`src/rtl/id_ex_stage.sv`:
```
// ID/EX pipeline register feeding the ALU. It handles stall, flush and load-use bubbles,
// and forwards results from MEM and WB before the ALU operands are selected.
module id_ex_stage #(
  parameter int XLEN       = 32,
  parameter int REG_ADDR_W = 5
) (
  input  logic                         clk,
  input  logic                         rst,
  input  logic                         id_valid,
  input  logic [3:0]                   id_alu_op,
  input  logic [XLEN-1:0]              id_rs1_data,
  input  logic [XLEN-1:0]              id_rs2_data,
  input  logic [XLEN-1:0]              id_imm,
  input  logic [XLEN-1:0]              id_pc,
  input  logic [REG_ADDR_W-1:0]        id_rs1_addr,
  input  logic [REG_ADDR_W-1:0]        id_rs2_addr,
  input  logic [REG_ADDR_W-1:0]        id_rd_addr,
  input  logic                         id_rs1_used,
  input  logic                         id_rs2_used,
  input  logic [1:0]                   id_a_sel,
  input  logic                         id_b_sel,
  input  logic                         id_reg_write,
  input  logic                         id_mem_read,
  input  logic                         id_mem_write,
  input  logic                         stall,
  input  logic                         flush,
  input  logic [REG_ADDR_W-1:0]        mem_rd_addr,
  input  logic [REG_ADDR_W-1:0]        wb_rd_addr,
  input  logic                         mem_reg_write,
  input  logic                         wb_reg_write,
  input  logic [XLEN-1:0]              mem_result,
  input  logic [XLEN-1:0]              wb_result,
  output logic                         load_use_stall,
  output logic                         ex_valid,
  output logic [3:0]                   ex_alu_op,
  output logic signed [XLEN-1:0]       ex_in_a,
  output logic signed [XLEN-1:0]       ex_in_b,
  output logic [XLEN-1:0]              ex_store_data,
  output logic [XLEN-1:0]              ex_pc,
  output logic [REG_ADDR_W-1:0]        ex_rd_addr,
  output logic                         ex_reg_write,
  output logic                         ex_mem_read,
  output logic                         ex_mem_write
);

  localparam logic [3:0] ALU_ADD = 4'd0;

  logic                  valid_q, reg_write_q, mem_read_q, mem_write_q, b_sel_q;
  logic [3:0]            alu_op_q;
  logic [1:0]            a_sel_q;
  logic [XLEN-1:0]       rs1_q, rs2_q, imm_q, pc_q;
  logic [REG_ADDR_W-1:0] rs1_addr_q, rs2_addr_q, rd_addr_q;
  logic [XLEN-1:0]       fwd_rs1, fwd_rs2;
  logic                  bubble;

  always_comb begin
    fwd_rs1 = rs1_q;
    if (mem_reg_write && mem_rd_addr != '0 && mem_rd_addr == rs1_addr_q)
      fwd_rs1 = mem_result;
    else if (wb_reg_write && wb_rd_addr != '0 && wb_rd_addr == rs1_addr_q)
      fwd_rs1 = wb_result;
  end

  always_comb begin
    fwd_rs2 = rs2_q;
    if (mem_reg_write && mem_rd_addr != '0 && mem_rd_addr == rs2_addr_q)
      fwd_rs2 = mem_result;
    else if (wb_reg_write && wb_rd_addr != '0 && wb_rd_addr == rs2_addr_q)
      fwd_rs2 = wb_result;
  end

  assign load_use_stall = !stall && !flush && ex_valid && ex_mem_read && (ex_rd_addr != '0) &&
                          id_valid && ((id_rs1_used && id_rs1_addr == ex_rd_addr) ||
                                       (id_rs2_used && id_rs2_addr == ex_rd_addr));

  // load_use_stall is already gated by stall/flush, so flush always wins here
  assign bubble = flush || load_use_stall;

  always_ff @(posedge clk or posedge rst) begin
    if (rst) begin
      valid_q     <= 1'b0;
      alu_op_q    <= ALU_ADD;
      rs1_q       <= '0;
      rs2_q       <= '0;
      imm_q       <= '0;
      pc_q        <= '0;
      rs1_addr_q  <= '0;
      rs2_addr_q  <= '0;
      rd_addr_q   <= '0;
      a_sel_q     <= 2'd0;
      b_sel_q     <= 1'b0;
      reg_write_q <= 1'b0;
      mem_read_q  <= 1'b0;
      mem_write_q <= 1'b0;
    end else if (bubble) begin
      valid_q     <= 1'b0;
      alu_op_q    <= ALU_ADD;
      rs1_q       <= '0;
      rs2_q       <= '0;
      imm_q       <= '0;
      pc_q        <= '0;
      rs1_addr_q  <= '0;
      rs2_addr_q  <= '0;
      rd_addr_q   <= '0;
      a_sel_q     <= 2'd0;
      b_sel_q     <= 1'b0;
      reg_write_q <= 1'b0;
      mem_read_q  <= 1'b0;
      mem_write_q <= 1'b0;
    end else if (stall) begin
      // Capture forwarded operands so they survive the producer retiring during the hold
      rs1_q <= fwd_rs1;
      rs2_q <= fwd_rs2;
    end else begin
      valid_q     <= id_valid;
      alu_op_q    <= id_alu_op;
      rs1_q       <= id_rs1_data;
      rs2_q       <= id_rs2_data;
      imm_q       <= id_imm;
      pc_q        <= id_pc;
      rs1_addr_q  <= id_rs1_addr;
      rs2_addr_q  <= id_rs2_addr;
      rd_addr_q   <= id_rd_addr;
      a_sel_q     <= id_a_sel;
      b_sel_q     <= id_b_sel;
      reg_write_q <= id_reg_write & id_valid;
      mem_read_q  <= id_mem_read & id_valid;
      mem_write_q <= id_mem_write & id_valid;
    end
  end

  always_comb begin
    case (a_sel_q)
      2'd0:    ex_in_a = fwd_rs1;
      2'd1:    ex_in_a = pc_q;
      default: ex_in_a = '0;
    endcase
  end

  assign ex_in_b       = b_sel_q ? imm_q : fwd_rs2;
  assign ex_store_data = fwd_rs2;
  assign ex_valid      = valid_q;
  assign ex_alu_op     = alu_op_q;
  assign ex_pc         = pc_q;
  assign ex_rd_addr    = rd_addr_q;
  assign ex_reg_write  = reg_write_q & valid_q;
  assign ex_mem_read   = mem_read_q & valid_q;
  assign ex_mem_write  = mem_write_q & valid_q;

endmodule
```
`config.mk`:
```
export PLATFORM = asap7
export DESIGN_NAME = id_ex_stage
export DESIGN_NICKNAME = d
export VERILOG_FILES = /design/src/rtl/id_ex_stage.sv
export SDC_FILE = /design/constraint.sdc
export NUM_CORES = 1
export LEC_CHECK = 0
export ABC_AREA = 1
export BUFFER_PORTS_ARGS = -buffer_cell BUFx2_ASAP7_75t_R
export CAP_MARGIN = 15
export CORE_MARGIN = 1
export CORE_UTILIZATION = 54
export CORNER = WC
export DETAILED_ROUTE_END_ITERATION = 8
export GPL_TIMING_DRIVEN = 0
export HOLD_SLACK_MARGIN = 3.0
export PLACE_DENSITY = 0.83
export SLEW_MARGIN = 10
export SYNTH_ARGS = -nofsm -noshare
export SYNTH_HDL_FRONTEND = slang
export SYNTH_SLANG_ARGS = --single-unit
```
`constraint.sdc`:
```
# times in ps, capacitances in fF
create_clock -name clk -period 1200 [get_ports clk]
set_clock_uncertainty 15 [all_clocks]
set_input_delay 240 -clock clk [delete_from_list [all_inputs] [get_ports clk]]
set_output_delay 240 -clock clk [all_outputs]
set_load 2 [all_outputs]
```
======== After elaboration in Yosys (flattened, before gate mapping) ========
Index checks and enable logic that the tools add are counted.
operators by class
  equality and inequality tests ........... 8
  multiplexer cells ....................... 34
  bitwise logic cells ..................... 6
  reductions and logical operators ........ 22
operators with widths
  kind                  count
  $mux W32              13
  $pmux W32 S2          1
  $eq A5 B5 Y1          6
  $mux W5               6
  $reduce_bool A5 Y1    3
  $logic_and A1 B1 Y1   14
  $mux W1               10
  $mux W4               2
  $and A1 B1 Y1         6
  $mux W2               2
  $eq A2 B1 Y1 const B  1
  $logic_not A1 Y1      2
  $logic_not A2 Y1      1
  $logic_or A1 B1 Y1    2
  $ne A2 B1 Y1 const B  1
word-level totals
  flip-flop bits (word level) ............. 154
  input bits .............................. 236
  output and inout bits ................... 142
  logic and storage cells ................. 84

======== Longest topological paths before layout ========
Gate-level depths: netlist (run 1).
  word-level depth ........................ 9
  depth in mapped cells ................... 10
  gate-level depth less buffers ........... 7

======== Worst setup path before layout (run 1) ========
Ideal clock, no wire load.
  path kind ............................... input to output
  start ................................... input mem_rd_addr[4]
  end ..................................... output ex_in_b[10]
  arrival ................................. 550.4 ps
  data required time ...................... 945.0 ps
  setup slack ............................. 394.6 ps
  stages on the path ...................... 8
  buffers on the path ..................... 1
  cells stage by stage .................... XNOR2x2 > NOR3x1 > NAND3x1 > INVx1 > BUFx2 > NAND2x1 > OAI21x1 > AOI21x1
between the ends
  cells in the longest elaborated chain, start to end .. 5
  elaborated cells between the ends (all ways) .. 6
  those cells by class .................... eq/ne (1); mux (2); reduce/logical (3)
ends and longest elaborated chain
  what                   line  text
  start, declared        27    input logic [REG_ADDR_W-1:0] mem_rd_addr,
  $reduce_bool A5 Y1     66    if (mem_reg_write && mem_rd_addr != '0 && mem_rd_addr == rs2_addr_q)
  $logic_and A1 B1 Y1    66
  $logic_and A1 B1 Y1 *  66
  $mux W32 *             66
  $mux W32 *             140   assign ex_in_b = b_sel_q ? imm_q : fwd_rs2;
  end, declared          37    output logic signed [XLEN-1:0] ex_in_b,
Every way passes the cells marked *; elsewhere a longest branch is shown, timed or not.

======== Worst setup path after layout (run 1) ========
  start ................................... input mem_rd_addr[1]
  end ..................................... output ex_in_b[6]
Same word-level chain as after synthesis.

==> results of run 1 <==
## cells by family after synthesis
logic type | Yosys count
AND/OR/NAND/NOR | 419
AO/OA/AOI/OAI | 384
buffers and inverters | 285
flip-flops | 154
XOR/XNOR | 25
other | 1
## power groups by stage
stage / sequential [W] / combinational [W] / clock, W
5_1_grt: 0.0000959 / 0.000111 / 0.000108
3_5_place_dp: 0.0000973 / 0.000106 / 0
2_1_floorplan: 0.0000968 / 0.0000715 / 0
6_report: 0.0000955 / 0.000106 / 0.000104
3_3_place_gp: 0.0000976 / 0.000103 / 0
4_1_cts: 0.0000955 / 0.000106 / 0.000104
## metrics by stage
stage	hold WS, ps	area [µm²]	util
after CTS	67.1	212	0.700
after global placement	66.6	206	0.678
after global routing	69.0	212	0.700
after detailed placement	67.3	207	0.684
after floorplan	63.4	174	-
final	67.2	212	0.700
## critical path, cell delays in order
cell and delay (ps):
BUFx2 32, XNOR2x2 47, NOR2x1 20, NAND3x1 73
INVx1 78, BUFx2 78, NAND2x1 39, OAI21x1 36
AOI21x1 23, BUFx2 35
## cells in the final DEF, fill, tap and decap left out, types with 20 or more instances in the layout
master	n
BUFx2	469
INVx1	182
OAI21x1	162
DFFASRHQNx1	154
TIEHIx1	154
AOI21x1	131
NAND2x1	127
OR2x2	99
OAI22x1	89
NOR2x1	78
NAND3x1	71
OR3x1	32
XNOR2x2	20
## cell type report
| type | instances | area [µm²] | area share |
|---|---|---|---|
| multi-input cells | 828 | 93.8 | 0.442 |
| clock buffers | 19 | 3.65 | 0.0172 |
| inverters | 183 | 8.05 | 0.0379 |
| well taps | 128 | 3.73 | 0.0176 |
| repair buffers | 382 | 29.1 | 0.137 |
| plain buffers | 102 | 7.60 | 0.0358 |
| clock inverters | 12 | 1.33 | 0.00625 |
| tie cells | 154 | 6.74 | 0.0317 |
| flip-flops and latches | 154 | 58.4 | 0.275 |
## sequential cells by signal (all words and copies together), names as in the netlist
signal       count
ex_pc           32
imm_q           32
rs1_q           32
rs2_q           32
ex_rd_addr       5
rs1_addr_q       5
rs2_addr_q       5
ex_alu_op        4
a_sel_q          2
b_sel_q          1
ex_valid         1
mem_read_q       1
mem_write_q      1
reg_write_q      1
## routing by layer
| metal | vias up | global-route usage |
|---|---|---|
| M1 | 5069 | - |
| M2 | 7379 | 0.322 |
| M3 | 1176 | 0.280 |
| M4 | 213 | 0.0643 |
| M5 | 2 | 0.0572 |
| M6 | 2 | 0 |
| M7 | - | 0 |
## worst min path at each step
stage                           from    endpoint  slack (ps)
after floorplan           mem_read_q  mem_read_q          63
after global placement    mem_read_q  mem_read_q          67
after detailed placement    imm_q[5]    imm_q[5]          67
after CTS                   imm_q[5]    imm_q[5]          67
after global routing        imm_q[5]    imm_q[5]          69
final                      imm_q[26]   imm_q[26]          67
==> impl_results.md, run 1 <==
* Yosys Warn Count at 1
* Post-Layout Cell Count at 1962
* Crit path max fanout at 10
* Clock root buffer: BUFx4
* Tot GR Track Use at 0.146
* Library cells used by synthesis at 21
* FF-to-FF path depth at 8
* Synth top area share at 0.348
* Worst r2r src: rs2_addr_q[4]
* Critical path launch point: mem_rd_addr[1]
* Setup TNS Final at 0 ps
* IO buf count at 377
* Grt ovf at 0
* Fin crit share at 0.802
* Core area at 303 µm²
* Crit path capture: ex_in_b[6]
* CTS buffer count at 17
* CP Class: primary input to output port
* Post-synthesis instance total at 1268
* Share of layout cells above drive strength 1 at 0.351
* Final wirelength at 4.66 mm
* Die W at 19.6 µm
* Detailed Place HPWL at 3.84 mm
* Post-CTS setup buffer count at 0
* Worst EP required at 945 ps
* Worst Hold Class: register to register
* Nets at 2058
* First-pass GRT wire length at 7.00 mm
* Resized Gates After CTS at 0
* Initial DRC count at 214
* Count leader, synth: INVx1
* Fin. Hold Viols at 0
* CTS HTree Levels at 4
* Yosys top cell by area: DFFASRHQNx1
* Flop2flop setup slack at 627 ps
* Cell Area, Synth at 168 µm²
* Placed cells at 1931
* Crit path time final at 962 ps
* Syn Area/Cell at 0.132 µm²
* CTS max path bufs at 2
* Seq/Total Area, Yosys at 0.348
* Hold Buf Count CTS at 0
* Rows at 64
* P_leak at 2230 nW
* Io pins at 378
* Flops & latches, synth at 154
* Simple-Gate Fraction of Synth Area at 0.252
* RSZ-0062 raised after global routing: no
* PnR worst setup slack at 238 ps
* N_diodes at 0
* Routed len/inst at 2.38 µm
* Status: finished clean
* Logic pwr share at 0.347
* Worst-margin pin slew at 151 ps
* Total internal power at 0.000187 W
* XOR/XNOR share of the synthesized area at 0.0239
* Drt first pass iters at 4
* Starting Density at 0.553
* Compound-Gate Fraction of Synth Area at 0.282
* Peak Freq at 1.04 GHz
* Clock share of power at 0.341
* Routed wl M4 at 722 µm
* Asr flop ratio synth at 1.00
* Die height at 19.6 µm
* CTS tree: built
* # DRC at 0
* Worst-Skew Late Latency at 128 ps
* Top cells by area, synth: DFFASRHQNx1 35%, OAI21x1 11%, AOI21x1 9.1%, OAI22x1 7.7%, NAND3x1 6.8%
* Routability cong. at 0.604
* Main combinational cell family by area after synthesis: compound AO/OA/AOI/OAI gates
* M3 wire length at 2.15 mm
* Highest ir drop seen on vdd at 0.753 mV
* Adder-Cell Fraction of Synth Area at 0
* # setup viols final at 0
* Relative slew margins at 0.527
* Max_cap viols at 0
* Largest net degree at the start of global routing at 36
* WL M2 at 1.51 mm
* Ys flop type: DFFASRHQNx1
* Hold Path Stages at 1
* Via density at 7.05
* Vias in the first global route at 13000
* Pwr Density at 1440 nW/µm²
* Sink Count at 154
* Switching Share at 0.382
* Clk slew on worst S/H paths at 26 ps
* Crit Reg-Reg Endpoint: rs2_q[6]
* Die ar. at 385 µm²
* CP endpoint kind: output port
* Dpl ws at 243 ps
* Final Power at 0.000306 W
* Fin. max-slew vios at 0
* Fillcell total at 1687
* Worst setup SP type: primary input
* Switch Pwr at 0.000117 W
* Top post-synthesis cells by count: 183 x INVx1, 162 x OAI21x1, 154 x DFFASRHQNx1
* Antenna-violating nets left at 0
* P&R area growth vs syn at 26.5%
* Via count at 13800
* Sequential share of power at 0.312
* CP arrival at 707 ps
(Power assumes the default switching activity.)
==> inputs of run 2 (changes only) <==
clock period = 890 ps   (was 1200 ps; I/O delays follow)
==> run 2 against run 1 <==
Effect of this change: wire length shrank 0.26%; core utilization down 0.053 points; die area is the same; via count is 0.96% lower; final area hardly changed; worst setup slack got worse by 200 ps; power rose by 36%; clock power up 38%; cell count is essentially flat; critical path depth down 1; largest cell class unchanged; register-to-register slack worse by 280 ps.
==> impl_results.md, run 2 (same netlist as run 1, synthesis figures left out) <==
* Die ar. at 385 µm²
* Highest-delay cell along the critical path: DFFASRHQNx1
* Crit path max fanout at 10
* Fin. Hold Viols at 0
* Fin. max-slew vios at 0
* WL M2 at 1.52 mm
* Largest net degree at the start of global routing at 54
* CP Cell Sequence: XNOR2x2 > NOR2x1 > NAND3x1 > INVx2 > BUFx2 > NAND2x1 > OAI21x1 > AOI21x1 > BUFx2
* Initial DRC count at 228
* P&R area growth vs syn at 26.4%
* Crit path time final at 851 ps
* Top cell by count, worst path: BUFx2
* Fillcell total at 1667
* Worst-Skew Late Latency at 127 ps
* Worst Hold Class: primary input to async pin
* Hold Buf Count CTS at 0
* Relative slew margins at 0.482
* Via density at 6.99
* N_diodes at 0
* Die W at 19.6 µm
* Register area at 58.4 µm²
* M3 wire length at 2.14 mm
* Placed cell areas at 207 µm²
* Pwr Density at 1950 nW/µm²
* Via count at 13700
* CTS HTree Levels at 4
* Flop2flop setup slack at 347 ps
* CTS buffer count at 17
* CTS max path bufs at 2
* Status: finished clean
* Worst setup SP type: register
* First-pass GRT wire length at 6.93 mm
* Drt first pass iters at 4
* Final Power at 0.000414 W
* P_leak at 2230 nW
* Most frequent cells in the layout: 470 x BUFx2, 181 x INVx1, 162 x OAI21x1, 154 x DFFASRHQNx1, 154 x TIEHIx1
* FF-to-FF path depth at 8
* Final instance area at 212 µm²
* CTS tree: built
* Grt ovf at 0
* Highest ir drop seen on vdd at 0.979 mV
* Clk slew on worst S/H paths at 26 ps
* CP arrival at 658 ps
* Share of layout cells above drive strength 1 at 0.351
* Multi-input gate area at 93.8 µm²
* Critical path's largest stage delay at 114 ps
* Core area at 303 µm²
* Tot GR Track Use at 0.145
* CP Class: register to output port
* Max_cap viols at 0
* Worst r2r src: rs2_addr_q[1]
* Routability cong. at 0.616
* Nets at 2056
* Vias in the first global route at 13000
* Crit Reg-Reg Endpoint: rs2_q[3]
* Die height at 19.6 µm
* Routed len/inst at 2.37 µm
* Setup TNS Final at 0 ps
* # DRC at 0
* Rows at 64
* Dpl ws at 59.8 ps
* CP endpoint kind: output port
* Detailed Place HPWL at 3.82 mm
* Fin crit share at 0.956
* Worst-margin pin slew at 166 ps
* Sink Count at 154
* Commonest non-fill, non-tap cell in the layout: BUFx2
* # setup viols final at 0
* Hold Slack at 45.9 ps
* Worst EP required at 697 ps
* PnR worst setup slack at 39.3 ps
* Final wirelength at 4.65 mm
* Routed wl M4 at 714 µm
* RSZ-0062 raised after global routing: no
* Starting Density at 0.553
* Antenna-violating nets left at 0
* Clock root buffer: BUFx4
* Peak Freq at 1.18 GHz
* IO buf count at 377
* Io pins at 378
==> run 2: worst max-delay path by stage <==
stage | endpoint | from
final | ex_in_b[2] | rs2_addr_q[1]
after global routing | ex_in_b[2] | rs2_addr_q[1]
after CTS | ex_in_b[2] | rs2_addr_q[1]
after detailed placement | ex_in_b[2] | mem_rd_addr[4]
after global placement | ex_in_b[2] | mem_rd_addr[4]
after floorplan | ex_in_b[10] | mem_rd_addr[4]
==> run 2: area by class of cell <==
cell class / count / share of cell area
clock buffers: 21 / 0.0183
well taps: 128 / 0.0176
plain buffers: 102 / 0.0358
clock inverters: 11 / 0.00605
inverters: 183 / 0.0381
flip-flops and latches: 154 / 0.275
repair buffers: 380 / 0.135
tie cells: 154 / 0.0318
multi-input cells: 828 / 0.442
==> run 2: power by group <==
group	switching [W]	internal, W
registers	0.00000765	0.000121
logic	0.0000818	0.0000583
clock network	0.0000675	0.0000761
total	0.000157	0.000255
==> run 2: repair_timing <==
item,in CTS,in global routing
setup endpoints to repair,0,18
endpoints found under the hold margin,0,0
setup buffers,0,0
gates resized for setup,0,1
==> run 2: per-stage QoR <==
stage	util	instances
after floorplan	-	1421
after global placement	0.678	1926
after detailed placement	0.682	1929
after CTS	0.700	1961
after global routing	0.700	1961
final	0.700	1961
==> run 2: metal layers <==
| metal | up-vias | global-route usage |
|---|---|---|
| M1 | 5066 | - |
| M2 | 7338 | 0.311 |
| M3 | 1062 | 0.281 |
| M4 | 224 | 0.0706 |
| M5 | 12 | 0.0531 |
| M6 | 6 | 0 |
| M7 | - | 0 |
==> run 2: critical path: cells and delay by family, from the launching register on <==
family | cells | cell delay [ps]
buf+inv | 3 | 164
simple gates | 3 | 128
flops | 1 | 114
compound gates | 2 | 62
xor+xnor | 1 | 55
==> inputs of run 3 (changes only) <==
CORE_MARGIN = 0.75   (was 1)
==> run 3 against run 2 <==
Effect of this change: worst setup slack got worse by 4.7 ps; final area rose by 0.17%; count of clock-buffer cells in the layout rose by 3; power rose by 2.6%; sequential share of layout area barely moved; non-clock buffer count did not move; largest cell class unchanged.
==> impl_results.md, run 3 (same netlist as run 1, synthesis figures left out) <==
* Status: finished clean
* Crit path time final at 855 ps
* Fillcell total at 1620
* CTS buffer count at 17
* Starting Density at 0.543
* Io pins at 378
* CP Class: register to output port
* Setup TNS Final at 0 ps
* Sink Count at 154
* Via density at 7.04
* Routed len/inst at 2.34 µm
* Fin. Hold Viols at 0
* Drt first pass iters at 4
* Worst EP required at 697 ps
* Die height at 19.1 µm
* Routed wl M4 at 671 µm
* Highest-delay cell along the critical path: DFFASRHQNx1
* CTS HTree Levels at 4
* Die ar. at 366 µm²
* Grt ovf at 0
* P&R area growth vs syn at 26.7%
* Critical path's largest stage delay at 114 ps
* Hold Buf Count CTS at 0
* Flop2flop setup slack at 335 ps
* Highest ir drop seen on vdd at 1.07 mV
* WL M2 at 1.49 mm
* Nets at 2056
* M3 wire length at 2.16 mm
* Worst Hold Class: primary input to async pin
* Crit path capture: ex_in_b[8]
* Worst r2r src: ex_rd_addr[2]
* Worst-Skew Late Latency at 126 ps
* Vias in the first global route at 13400
* IO buf count at 377
* Routability cong. at 0.613
* Pwr Density at 2000 nW/µm²
* Detailed Place HPWL at 3.76 mm
* Share of layout cells above drive strength 1 at 0.351
* Largest net degree at the start of global routing at 53
* # DRC at 0
* Buf/Inv on CP at 3
* First-pass GRT wire length at 7.00 mm
* # setup viols final at 0
* Clock root buffer: BUFx4
* Fin crit share at 0.961
* RSZ-0062 raised after global routing: no
* Peak Freq at 1.17 GHz
* Top cell by count, worst path: BUFx2
* Rows at 65
* Via count at 13800
* Max_cap viols at 0
* Tot GR Track Use at 0.154
* Worst setup SP type: register
* Delay-heaviest family, CP: buffers and inverters
* CP arrival at 662 ps
* P_leak at 2240 nW
* Commonest non-fill, non-tap cell in the layout: BUFx2
* Fin. max-slew vios at 0
* N_diodes at 0
* Initial DRC count at 213
* Crit path max fanout at 10
* CTS tree: built
* Worst-margin pin slew at 156 ps
* Die W at 19.1 µm
* FF-to-FF path depth at 8
* Antenna-violating nets left at 0
* CP endpoint kind: output port
* CP Cell Sequence: XNOR2x2 > NOR3x1 > NAND3x1 > INVx2 > BUFx2 > NAND2x1 > OAI21x1 > AOI21x1 > BUFx2
* Final wirelength at 4.58 mm
* Util after Layout at 0.688
* Most frequent cells in the layout: 468 x BUFx2, 181 x INVx1, 162 x OAI21x1, 154 x DFFASRHQNx1, 154 x TIEHIx1
* CTS max path bufs at 2
* Clk slew on worst S/H paths at 25 ps
* Core area at 309 µm²
* Relative slew margins at 0.511
* Critical path launch point: rs2_addr_q[3]
* Crit Reg-Reg Endpoint: rs1_addr_q[0]
* Worst path depth at 9
==> run 3: changes by cell type in the layout (fill, tap and decap cells not counted) <==
cell	previous run	this run
BUFx10	17	22
BUFx16f	1	0
BUFx2	470	468
BUFx24	2	3
CKINVDCx6p67	1	0
INVx5	3	2
INVx6	3	1
==> run 3: worst min-delay path by stage <==
| stage | to | slack, ps | cells after the start |
|---|---|---|---|
| 2_1_floorplan | mem_read_q | 63 | 1 |
| 3_3_place_gp | mem_read_q | 66 | 1 |
| 3_5_place_dp | imm_q[28] | 68 | 1 |
| 4_1_cts | reg_write_q | 43 | 2 |
| 5_1_grt | reg_write_q | 39 | 2 |
| 6_report | reg_write_q | 48 | 2 |
==> run 3: area by class of cell <==
class                   count  area (µm²)  share of cell area
plain buffers             102        7.60              0.0357
clock buffers              24        4.77              0.0224
clock inverters             7       0.598             0.00281
inverters                 183        8.09              0.0381
multi-input cells         828        93.8               0.441
flip-flops and latches    154        58.4               0.275
well taps                 130        3.79              0.0178
tie cells                 154        6.74              0.0317
repair buffers            380        28.8               0.135
==> run 3: report_power, final <==
part           internal [W]  switching (W)  total (W)
Sequential         0.000121     0.00000789   0.000129
Clock             0.0000899      0.0000637   0.000154
Combinational     0.0000584      0.0000820   0.000142
Total              0.000269       0.000154   0.000425
==> run 3: worst reg2reg max path: stages (launching register included) <==
cell and delay, ps:
DFFASRHQNx1 125, XOR2x2 61, NAND3x1 27, NOR2x1 21
OAI21x1 49, NAND2x1 57, BUFx3 69, BUFx3 64
OAI22x1 28
==> run 3: metrics by stage <==
stage	hold WS, ps	setup WS [ps]	cells	total power, W	area (µm²)
after CTS	43.0	4.01	1962	0.000425	213
after detailed placement	68.0	48.4	1931	0.000273	207
after global routing	38.7	8.35	1962	0.000438	213
final	48.1	34.7	1962	0.000425	213
after global placement	66.3	51.1	1928	0.000270	206
after floorplan	63.4	209	1421	0.000226	174
==> run 3: repair_timing <==
item | 4_1_cts | 5_1_grt
setup buffers | 0 | 0
endpoints found under the setup margin | 0 | 60
resized for setup | 0 | 1
==> run 3: layer usage <==
metal  track usage  vias up  share of wire
M7               0        -              0
M6               0        0              0
M5          0.0518        2          0.057
M4          0.0634      239           0.15
M3           0.302     1181           0.47
M2           0.340     7333           0.32
M1               -     5065              -
